<file path="config.mk">
export PLATFORM = ihp-sg13g2
export DESIGN_NAME = ahb_master_arbiter
export DESIGN_NICKNAME = d
export VERILOG_FILES = /design/src/rtl/ahb_master_arbiter.sv
export SDC_FILE = /design/constraint.sdc
export NUM_CORES = 1
export LEC_CHECK = 0
export BUFFER_PORTS_ARGS = -buffer_cell sg13g2_buf_1
export CAP_MARGIN = 10
export CORE_MARGIN = 20
export CORE_UTILIZATION = 30
export DETAILED_ROUTE_END_ITERATION = 6
export PLACE_DENSITY = 0.92
export SLEW_MARGIN = 20
export SYNTH_ARGS = -nofsm -noshare
export SYNTH_HDL_FRONTEND = slang
export SYNTH_SLANG_ARGS = --single-unit
</file>
<file path="constraint.sdc">
create_clock -name clk -period 1.5 [get_ports clk]
set_clock_uncertainty 0.1 [all_clocks]
set_input_delay 0.45 -clock clk [delete_from_list [all_inputs] [get_ports clk]]
set_output_delay 0.45 -clock clk [all_outputs]
set_load 0.01 [all_outputs]
</file>
<file path="src/rtl/ahb_master_arbiter.sv">
// Two-master AHB-Lite arbiter in front of interconnect slave port s0.
// Hands the bus over only on unlocked IDLE boundaries, with an optional tenure limit.
module ahb_master_arbiter #(
  parameter bit          RR_MODE    = 1'b0,
  parameter int unsigned MAX_TENURE = 32'd16,
  parameter int unsigned CNT_W      = 32'd8
) (
  input  logic        clk,
  input  logic        resetn,
  input  logic        m0_req_i,
  input  logic        m1_req_i,
  output logic        m0_gnt_o,
  output logic        m1_gnt_o,
  input  logic [31:0] m0_haddr_i,
  input  logic        m0_hwrite_i,
  input  logic [2:0]  m0_hsize_i,
  input  logic [2:0]  m0_hburst_i,
  input  logic [3:0]  m0_hprot_i,
  input  logic [1:0]  m0_htrans_i,
  input  logic        m0_hmastlock_i,
  input  logic [31:0] m0_hwdata_i,
  input  logic [31:0] m1_haddr_i,
  input  logic        m1_hwrite_i,
  input  logic [2:0]  m1_hsize_i,
  input  logic [2:0]  m1_hburst_i,
  input  logic [3:0]  m1_hprot_i,
  input  logic [1:0]  m1_htrans_i,
  input  logic        m1_hmastlock_i,
  input  logic [31:0] m1_hwdata_i,
  output logic        m_hready_o,
  output logic        m_hresp_o,
  output logic [31:0] m_hrdata_o,
  output logic [31:0] s_haddr_o,
  output logic        s_hwrite_o,
  output logic [2:0]  s_hsize_o,
  output logic [2:0]  s_hburst_o,
  output logic [3:0]  s_hprot_o,
  output logic [1:0]  s_htrans_o,
  output logic        s_hmastlock_o,
  output logic [31:0] s_hwdata_o,
  input  logic        s_hready_i,
  input  logic        s_hresp_i,
  input  logic [31:0] s_hrdata_i,
  output logic        hmaster_o,
  output logic        hmaster_data_o
);

  typedef enum logic {OWN0 = 1'b0, OWN1 = 1'b1} own_e;

  localparam logic [1:0]       HTRANS_IDLE = 2'b00;
  localparam bit               TENURE_EN   = (MAX_TENURE != 32'd0);
  localparam logic [CNT_W-1:0] TENURE_LIM  = CNT_W'(MAX_TENURE);
  localparam logic [CNT_W-1:0] CNT_ONE     = {{(CNT_W-1){1'b0}}, 1'b1};
  localparam logic [CNT_W-1:0] CNT_MAX     = {CNT_W{1'b1}};

  own_e             owner_r;
  logic             data_owner_r;
  logic [CNT_W-1:0] tenure_r;

  logic       own_req_s;
  logic       oth_req_s;
  logic [1:0] own_htrans_s;
  logic       own_lock_s;
  logic       eligible_s;
  logic       expired_s;
  logic       switch_s;

  // Owner-side view of the request lines plus the address-phase mux
  always_comb begin
    own_req_s     = m0_req_i;
    oth_req_s     = m1_req_i;
    own_htrans_s  = m0_htrans_i;
    own_lock_s    = m0_hmastlock_i;
    s_haddr_o     = m0_haddr_i;
    s_hwrite_o    = m0_hwrite_i;
    s_hsize_o     = m0_hsize_i;
    s_hburst_o    = m0_hburst_i;
    s_hprot_o     = m0_hprot_i;
    s_htrans_o    = m0_htrans_i;
    s_hmastlock_o = m0_hmastlock_i;
    case (owner_r)
      OWN1: begin
        own_req_s     = m1_req_i;
        oth_req_s     = m0_req_i;
        own_htrans_s  = m1_htrans_i;
        own_lock_s    = m1_hmastlock_i;
        s_haddr_o     = m1_haddr_i;
        s_hwrite_o    = m1_hwrite_i;
        s_hsize_o     = m1_hsize_i;
        s_hburst_o    = m1_hburst_i;
        s_hprot_o     = m1_hprot_i;
        s_htrans_o    = m1_htrans_i;
        s_hmastlock_o = m1_hmastlock_i;
      end
      default: begin
        own_req_s = m0_req_i;
      end
    endcase
  end

  assign eligible_s = s_hready_i && (own_htrans_s == HTRANS_IDLE) && !own_lock_s && oth_req_s;
  assign expired_s  = TENURE_EN && (tenure_r >= TENURE_LIM);

  // Handover decision; under fixed priority M1 only loses to M0 on contention
  always_comb begin
    switch_s = 1'b0;
    if (eligible_s) begin
      if (!own_req_s || expired_s || RR_MODE) begin
        switch_s = 1'b1;
      end else begin
        switch_s = (owner_r == OWN1);
      end
    end else begin
      switch_s = 1'b0;
    end
  end

  // Owner FSM, data-phase owner tracking and saturating tenure counter
  always_ff @(posedge clk or negedge resetn) begin
    if (!resetn) begin
      owner_r      <= OWN0;
      data_owner_r <= 1'b0;
      tenure_r     <= '0;
    end else begin
      if (s_hready_i) begin
        data_owner_r <= owner_r;
      end
      case (owner_r)
        OWN0:    if (switch_s) owner_r <= OWN1;
        OWN1:    if (switch_s) owner_r <= OWN0;
        default: owner_r <= OWN0;
      endcase
      if (switch_s || !oth_req_s) begin
        tenure_r <= '0;
      end else if (tenure_r != CNT_MAX) begin
        tenure_r <= tenure_r + CNT_ONE;
      end
    end
  end

  // Grants derive from the single owner flop, so they can never both be high
  assign m0_gnt_o       = (owner_r == OWN0);
  assign m1_gnt_o       = (owner_r == OWN1);
  assign hmaster_o      = owner_r;
  assign hmaster_data_o = data_owner_r;
  assign s_hwdata_o     = data_owner_r ? m1_hwdata_i : m0_hwdata_i;

  assign m_hready_o = s_hready_i;
  assign m_hresp_o  = s_hresp_i;
  assign m_hrdata_o = s_hrdata_i;

endmodule

</file>
==> out/results.tsv, run 1 <==
metric	value	unit
critical path endpoint category	primary output	
GRT Residual Overflow	0	
reg2reg path depth	6	
VDD IR max	4.709	mV
minimum clock period	1.487	ns
CTS max path bufs	2	
post-CTS setup buffers	0	
Yosys warnings	1	
ANT cells	0	
Final Power	2.485	mW
CP most frequent cell	buf_1	
Flop pwr share	20.2	%
largest cells by area after synthesis	mux2_1 53%, dfrbpq_1 18%, buf_1 11%, nor4_1 2.8%, nor3_1 2.0%	
fin crit share	99.15	%
hpwl dp	12570	um
Net Sw Power	0.9169	mW
n_taps	0	
Synth area leader	mux2_1	
cell count after synthesis	182	
status	finished, final reports clean	
top-area cell type share of the netlist area	53.05	%
vias in the first global route	2121	
power per cell area	564.8	nW/um2
final setup vio count	0	
clk sinks	10	
share of layout cells above drive strength 1	3.778	%
count of final hold-check violations	0	
WHS Path Cells	2	
max-slew violations	0	
Levels on crit path	3	
Nets	593	
synthesized area	2736	um2
most frequent cells in the layout	248 x buf_1, 80 x mux2_1, 9 x dfrbpq_1	
fin cells	397	
clock latency on the worst-skew pair	0.16	ns
Crit Path Class	reg2out	
clock slew at the register clock pins of the worst setup and hold paths	0.04	ns
RSZ-0062 raised after global routing	true	
hold buffers post-CTS	0	
post-place instance area	4326	um2
fin area	4400	um2
crit path DAT	0.94	ns
Top delay family on crit path	buffers and inverters	
initial drt markers	103	
Hold WC Path Type	reg2reg	
die area	18360	um2
internal power	1.568	mW
Worst slew margin	87.48	%
CTS root buf	buf_4	
Logic pwr share	74.7	%
TritonCTS clock tree	done	
CP max stage delay	0.24	ns
Routed Antenna Nets	0	
crit-path cells	buf_1 -> mux2_1 -> buf_1	
I/O pin total	310	
DRT Pass-1 Iters	4	
synthesis-stage register bit count	10	
core area	8622	um2
Max-cap violations	0	
total track usage	9.451	%
chip width	135.5	um
clock power share	5.1	%
most common cell after layout, fill and taps aside	buf_1	
max-fanout violation count	0	
die height	135.5	um
Buf+Inv Stages, Crit Path	2	
post-synthesis cell type count	20	
vias per cell	5.375	
Resized cells post-CTS	4	
Max Fclk	0.6724	GHz
largest net degree at the start of global routing	9	
vias	2134	
Placer Congestion	0.6747	
CTS buffer count	3	
row count	24	
DRC viols	0	
Placed Cells	394	
Worst path slowest cell	dfrbpq_1	
Area Growth Syn to Fin	60.81	%
initial antenna violation count	0	
Net Count, Synth	376	
WL final	13370	um
Main synth FF type	dfrbpq_1	
final core utilization	51.03	%
worst slew pin tran	0.3139	ns
Initial Util	31.73	%
first-pass GRT wire length	18250	um
Worst Path Required	0.95	ns
Pleak	293.7	nW
Switching Fraction	36.90	%
crit start category	register	
PortBufs	243	
Max FO, Critical Path	8	
CTS H-Tree Depth	1	
sequential area share after synthesis	17.90	%
drt wl/cell	33.68	um
Synth Area per Inst	15.03	um2
cells in the mapped netlist, types with 2 or more instances:
| master | number |
|---|---|
| mux2_1 | 80 |
| buf_1 | 40 |
| dfrbpq_1 | 10 |
| nor2_1 | 7 |
| nor4_1 | 7 |
| nor3_1 | 6 |
| a21oi_1 | 5 |
| inv_1 | 5 |
| buf_2 | 4 |
| nand2_1 | 3 |
| nor2b_1 | 3 |
| and4_1 | 2 |
| nand4_1 | 2 |
| nor3_2 | 2 |
layer usage:
metal	global-route usage (%)	vias to the layer above	routed length, um
Metal5	0	-	2
Metal4	1.354	2	675
Metal3	14.56	95	6464
Metal2	23.09	977	6226
Metal1	-	1060	-
sequential cells by signal, indices dropped and copies added, names as in the netlist:
signal	cells
hmaster_data_o	1
hmaster_o	1
tenure_r	8
worst paths after layout:
kind | startpoint | end | slack [ns]
setup / recovery | hmaster_data_o | s_hwdata_o[14] | 0.01
hold / removal | tenure_r[2] | tenure_r[2] | 0.22
setup reg to reg | hmaster_o | tenure_r[4] | 0.26
max in group asynchronous | resetn | tenure_r[4] | 0.60
hold reg to reg | tenure_r[2] | tenure_r[2] | 0.22
min in group asynchronous | resetn | tenure_r[7] | 0.49
metrics by stage:
stage	TNS (ns)	worst slack, ns	hold slack [ns]
after global placement	0	0.1623	0.2062
after detailed placement	0	0.1355	0.2145
after global routing	-0.5828	-0.06143	0.2466
final	0	0.01269	0.2240
after floorplan	0	0.1479	0.1842
after CTS	-0.04103	-0.01037	0.2264
layout make-up:
class | count | area, um2
multi-input cells | 122 | 1869
repair buffers | 257 | 1969
clock buffers | 3 | 43.55
inverters | 5 | 27.22
flip-flops and latches | 10 | 491.7
fillers | 495 | 4222
cell families after synthesis:
| group | after synthesis | synth area share [%] |
|---|---|---|
| multiplexers | 80 | 53.05 |
| flip-flops | 10 | 17.90 |
| AO/OA/AOI/OAI | 6 | 2.122 |
| buffers and inverters | 50 | 13.79 |
| AND/OR/NAND/NOR | 36 | 13.13 |
power groups by stage:
stage / registers [mW] / clock network (mW) / logic (mW)
2_1_floorplan: 0.477 / 0 / 1.18
3_3_place_gp: 0.494 / 0 / 1.78
3_5_place_dp: 0.498 / 0 / 1.83
4_1_cts: 0.498 / 0.131 / 1.85
5_1_grt: 0.511 / 0.139 / 1.98
6_report: 0.502 / 0.128 / 1.86
worst register-to-register path, stage delays in order, from the launching register on:
cell and delay [ns]:
dfrbpq_2 0.24, buf_8 0.11, buf_1 0.10, nor3_1 0.11
a21oi_1 0.08, nor3_2 0.26, nor4_1 0.11
Note: power is estimated with default switching activity, not from simulation.
==> run 2: changes to the inputs <==
--- a/config.mk
+++ b/config.mk
@@ -5,12 +5,14 @@
 export SDC_FILE = /design/constraint.sdc
 export NUM_CORES = 1
 export LEC_CHECK = 0
+export ABC_AREA = 1
 export BUFFER_PORTS_ARGS = -buffer_cell sg13g2_buf_1
 export CAP_MARGIN = 10
 export CORE_MARGIN = 20
 export CORE_UTILIZATION = 30
 export DETAILED_ROUTE_END_ITERATION = 6
-export PLACE_DENSITY = 0.92
+export PLACE_DENSITY = 0.91
+export SETUP_SLACK_MARGIN = 0.02
 export SLEW_MARGIN = 20
 export SYNTH_ARGS = -nofsm -noshare
 export SYNTH_HDL_FRONTEND = slang
==> out/results.tsv, run 2 <==
metric	value	unit
status	finished, final reports clean	
Routed Antenna Nets	0	
Final WS setup	0.06870	ns
initial drt markers	91	
PortBufs	243	
critical path endpoint category	primary output	
most common cell in the netlist	mux2_1	
post-synthesis cell type count	17	
first-pass GRT wire length	17320	um
I/O pin total	310	
VDD IR max	5.257	mV
count of final hold-check violations	0	
internal power	1.457	mW
Post-synth top cells	75 x mux2_1, 43 x buf_1, 22 x nand2_1, 10 x dfrbpq_1	
vias in the first global route	2031	
drt wl/cell	31.42	um
final core utilization	50.77	%
initial antenna violation count	0	
Reg with most FFs	tenure_r	
RSZ-0062 raised after global routing	false	
number of flip-flops in the largest register	8	
vias per cell	5.126	
DRT Pass-1 Iters	4	
Worst slew margin	91.89	%
Logic pwr share	73.7	%
Net Sw Power	0.8656	mW
Net Count, Synth	387	
CTS buffer count	3	
clock latency on the worst-skew pair	0.17	ns
power per cell area	525.3	nW/um2
ANT cells	0	
CTS H-Tree Depth	1	
clk sinks	10	
Max-cap violations	0	
synthesized area	2785	um2
final setup vio count	0	
crit start category	register	
top-area cell type share of the netlist area	48.86	%
fin crit share	95.42	%
Synth area leader	mux2_1	
crit path DAT	0.88	ns
Placer Congestion	0.6296	
sequential cell area	493.5	um2
n_taps	0	
Flop pwr share	20.8	%
fill count	524	
CTS max path bufs	2	
most common cell after layout, fill and taps aside	buf_1	
clock power share	5.5	%
chip width	136.4	um
Nets	610	
area taken by multi-input logic gates	1836	um2
GRT Residual Overflow	0	
vias	2122	
Hold WC Path Type	reg2reg	
largest net degree at the start of global routing	9	
share of layout cells above drive strength 1	5.556	%
worst slack at placement	0.1276	ns
core area	8709	um2
Switching Fraction	37.26	%
clock slew at the register clock pins of the worst setup and hold paths	0.04	ns
Synth Area per Inst	14.43	um2
die height	136.4	um
largest cells by area after synthesis	mux2_1 49%, dfrbpq_1 18%, buf_1 11%, nand2_1 5.7%, buf_16 3.3%	
max-fanout violation count	0	
cell count after synthesis	193	
most frequent cells in the layout	251 x buf_1, 75 x mux2_1, 22 x nand2_1	
Max FO, Critical Path	8	
synthesis-stage register bit count	10	
row count	24	
total track usage	8.881	%
hold buffers post-CTS	0	
worst slew pin tran	0.2033	ns
WHS Path Cells	2	
sequential area share after synthesis	17.59	%
Area Growth Syn to Fin	58.76	%
die area	18590	um2
Yosys warnings	1	
max-slew violations	0	
Worst Path Required	0.95	ns
Main synth FF type	dfrbpq_1	
DRC viols	0	
Max Fclk	0.6987	GHz
Final Hold Slack	0.2246	ns
TNS Setup	0	ns
TritonCTS clock tree	done	
Pleak	292.8	nW
hpwl dp	12200	um
Initial Util	31.98	%
WL final	13010	um
Crit Path Class	reg2out	
CTS root buf	buf_4	
minimum clock period	1.431	ns
reg2reg path depth	10	
[run 2: final cells by class]
class                   instances  share of cell area, %
flip-flops and latches         10                  11.16
multi-input cells             128                  41.53
repair buffers                263                  45.06
inverters                      10                  1.272
clock buffers                   3                 0.9848
[run 2: stage by stage]
stage          instances  instance area [um2]  power, mW
2_1_floorplan        193                 2785      1.636
3_3_place_gp         409                 4327      2.105
3_5_place_dp         409                 4327      2.157
4_1_cts              412                 4398      2.322
5_1_grt              414                 4422      2.455
6_report             414                 4422      2.323
[run 2: critical path, cell delays in order, from the launching register on]
cell	delay, ns
dfrbpq_2	0.22
buf_8	0.10
buf_4	0.12
mux2_1	0.18
buf_1	0.10
[run 2: cells by family (layout without fill, tap and decap cells)]
family / after synthesis / in the layout / share of synthesized area [%]
mux: 75 / 75 / 48.86
flops: 10 / 10 / 17.59
xor+xnor: 5 / 5 / 2.606
compound gates: 6 / 6 / 2.150
simple gates: 42 / 42 / 12.31
buf+inv: 55 / 276 / 16.48
[run 2: repair_timing]
action / in CTS / in global routing
setup buffers: 0 / 2
endpoints found under the setup margin: 52 / 42
resized for setup: 7 / 3
pin swaps: 0 / 1
[run 2: worst paths after layout]
check | start | slack (ns) | endpoint
min reg2reg | tenure_r[7] | 0.22 | tenure_r[7]
max in group asynchronous | resetn | 0.61 | tenure_r[1]
max | hmaster_o | 0.07 | s_haddr_o[6]
max reg2reg | hmaster_o | 0.24 | tenure_r[3]
min | tenure_r[7] | 0.22 | tenure_r[7]
min in group asynchronous | resetn | 0.51 | hmaster_data_o
[run 2: per-layer routing]
layer	GRT usage (%)	vias up	wire (um)	part of all wire [%]
Metal1	-	1068	-	-
Metal2	24.63	950	7144	55
Metal4	0.5925	0	551	4.2
Metal5	0	-	0	0
Metal3	11.96	104	5310	41
[run 2: power groups by stage]
stage	clock network, mW	logic (mW)	registers (mW)
after CTS	0.132	1.70	0.488
after global placement	0	1.62	0.485
after floorplan	0	1.16	0.472
final	0.128	1.71	0.483
after detailed placement	0	1.67	0.489
after global routing	0.142	1.82	0.490
==> run 3: changes to the inputs <==
==> constraint.sdc (replaced) <==
create_clock -name clk -period 1.5 [get_ports clk]
set_clock_uncertainty 0.1 [all_clocks]
set_input_delay 0.15 -clock clk [delete_from_list [all_inputs] [get_ports clk]]
set_output_delay 0.15 -clock clk [all_outputs]
set_load 0.01 [all_outputs]
==> out/results.tsv, run 3 (synthesis results as in run 2) <==
metric	value	unit
Area Growth Syn to Fin	54.98	%
clk sinks	10	
CTS root buf	buf_4	
Worst slew margin	91.68	%
min-delay src	s_hready_i	
Final Hold Slack	0.07270	ns
initial drt markers	87	
clock latency on the worst-skew pair	0.17	ns
PortBufs	243	
crit-path cells	buf_1 -> buf_2 -> buf_2 -> mux2_1 -> buf_1	
hold buffers post-CTS	0	
max-slew violations	0	
Metal4 wire len	428	um
DRT Pass-1 Iters	4	
n_taps	0	
final setup vio count	0	
CTS buffer count	3	
worst slew pin tran	0.2086	ns
GRT Residual Overflow	0	
status	finished, final reports clean	
first-pass GRT wire length	16710	um
fin crit share	92.91	%
critical path endpoint category	primary output	
total track usage	8.574	%
Final Power	2.193	mW
CTS H-Tree Depth	1	
TritonCTS clock tree	done	
crit path DAT	1.14	ns
I/O pin total	310	
number of flip-flops in the largest register	8	
count of final hold-check violations	0	
crit start category	register	
most frequent cells in the layout	253 x buf_1, 75 x mux2_1, 22 x nand2_1	
VDD IR max	3.629	mV
Initial Util	31.98	%
Pleak	299.3	nW
die height	136.4	um
Routed Antenna Nets	0	
clock slew at the register clock pins of the worst setup and hold paths	0.04	ns
Max Fclk	0.7175	GHz
WL final	12610	um
die area	18590	um2
CP max stage delay	0.26	ns
power per cell area	508.2	nW/um2
R2R Path Start	hmaster_o	
Crit Path Class	reg2out	
max-fanout violation count	0	
worst slack at placement	0.2469	ns
wire length on Metal3	5319	um
ANT cells	0	
Max-cap violations	0	
TNS Setup	0	ns
fin cells	410	
Hold WC Path Type	in2reg	
Placer Congestion	0.6367	
hpwl dp	11810	um
Buf+Inv Stages, Crit Path	4	
Critical Path Start	hmaster_o	
RSZ-0062 raised after global routing	false	
row count	24	
Placed Cells	407	
chip width	136.4	um
minimum clock period	1.394	ns
Max FO, Critical Path	8	
Nets	606	
largest net degree at the start of global routing	9	
most common cell after layout, fill and taps aside	buf_1	
vias in the first global route	1992	
WL Metal2	6865	um
vias per cell	5.110	
Worst Path Required	1.25	ns
drt wl/cell	30.76	um
Top delay family on crit path	buffers and inverters	
DRC viols	0	
core area	8709	um2
vias	2095	
CTS max path bufs	2	
initial antenna violation count	0	
Final WS setup	0.1064	ns
Worst path slowest cell	dfrbpq_1	
share of layout cells above drive strength 1	3.659	%
Reg with most FFs	tenure_r	
[run 3: changes by cell type in the layout (fill, tap and decap cells not counted)]
| cell | previous run | this run |
|---|---|---|
| dfrbpq_1 | 8 | 10 |
| buf_8 | 2 | 0 |
| buf_2 | 4 | 6 |
| buf_1 | 251 | 253 |
| dfrbpq_2 | 2 | 0 |
| buf_4 | 9 | 3 |
[run 3: layout make-up]
| type | instances | area, um2 |
|---|---|---|
| Clock buffer | 3 | 43.55 |
| Fill cell | 515 | 4393 |
| Inverter | 10 | 56.25 |
| Multi-Input combinational cell | 128 | 1836 |
| Sequential cell | 10 | 489.9 |
| Timing Repair Buffer | 259 | 1891 |
[run 3: what timing repair did]
action | 4_1_cts | 5_1_grt
setup buffers | 0 | 0
setup endpoints to repair | 0 | 23
resized for setup | 0 | 3
[run 3: path summary, 6_finish.rpt]
path                       slack, ns  depth (start not counted)             end
min in group asynchronous       0.11                          1     tenure_r[2]
min                             0.07                          2  hmaster_data_o
min reg2reg                     0.24                          2     tenure_r[7]
max                             0.11                          5    s_hsize_o[0]
max in group asynchronous       0.91                          2       hmaster_o
max reg2reg                     0.26                          8     tenure_r[3]
[run 3: per-stage QoR]
stage          cell area, um2  utilization (%)
2_1_floorplan            2785                -
3_3_place_gp             4267            49.00
3_5_place_dp             4267            49.00
4_1_cts                  4311            49.50
5_1_grt                  4316            49.56
6_report                 4316            49.56
[run 3: per-layer routing]
metal	global-route usage [%]	share of wire [%]	vias up
Metal2	23.31	54	954
Metal1	-	-	1057
Metal5	0	0	-
Metal4	0.4894	3.4	0
Metal3	11.96	42	84
[run 3: where the power goes]
| part | switching [mW] | internal, mW | total, mW |
|---|---|---|---|
| registers | 0.0393 | 0.436 | 0.476 |
| logic | 0.740 | 0.846 | 1.59 |
| clock network | 0.0579 | 0.0734 | 0.132 |
| total | 0.837 | 1.36 | 2.19 |
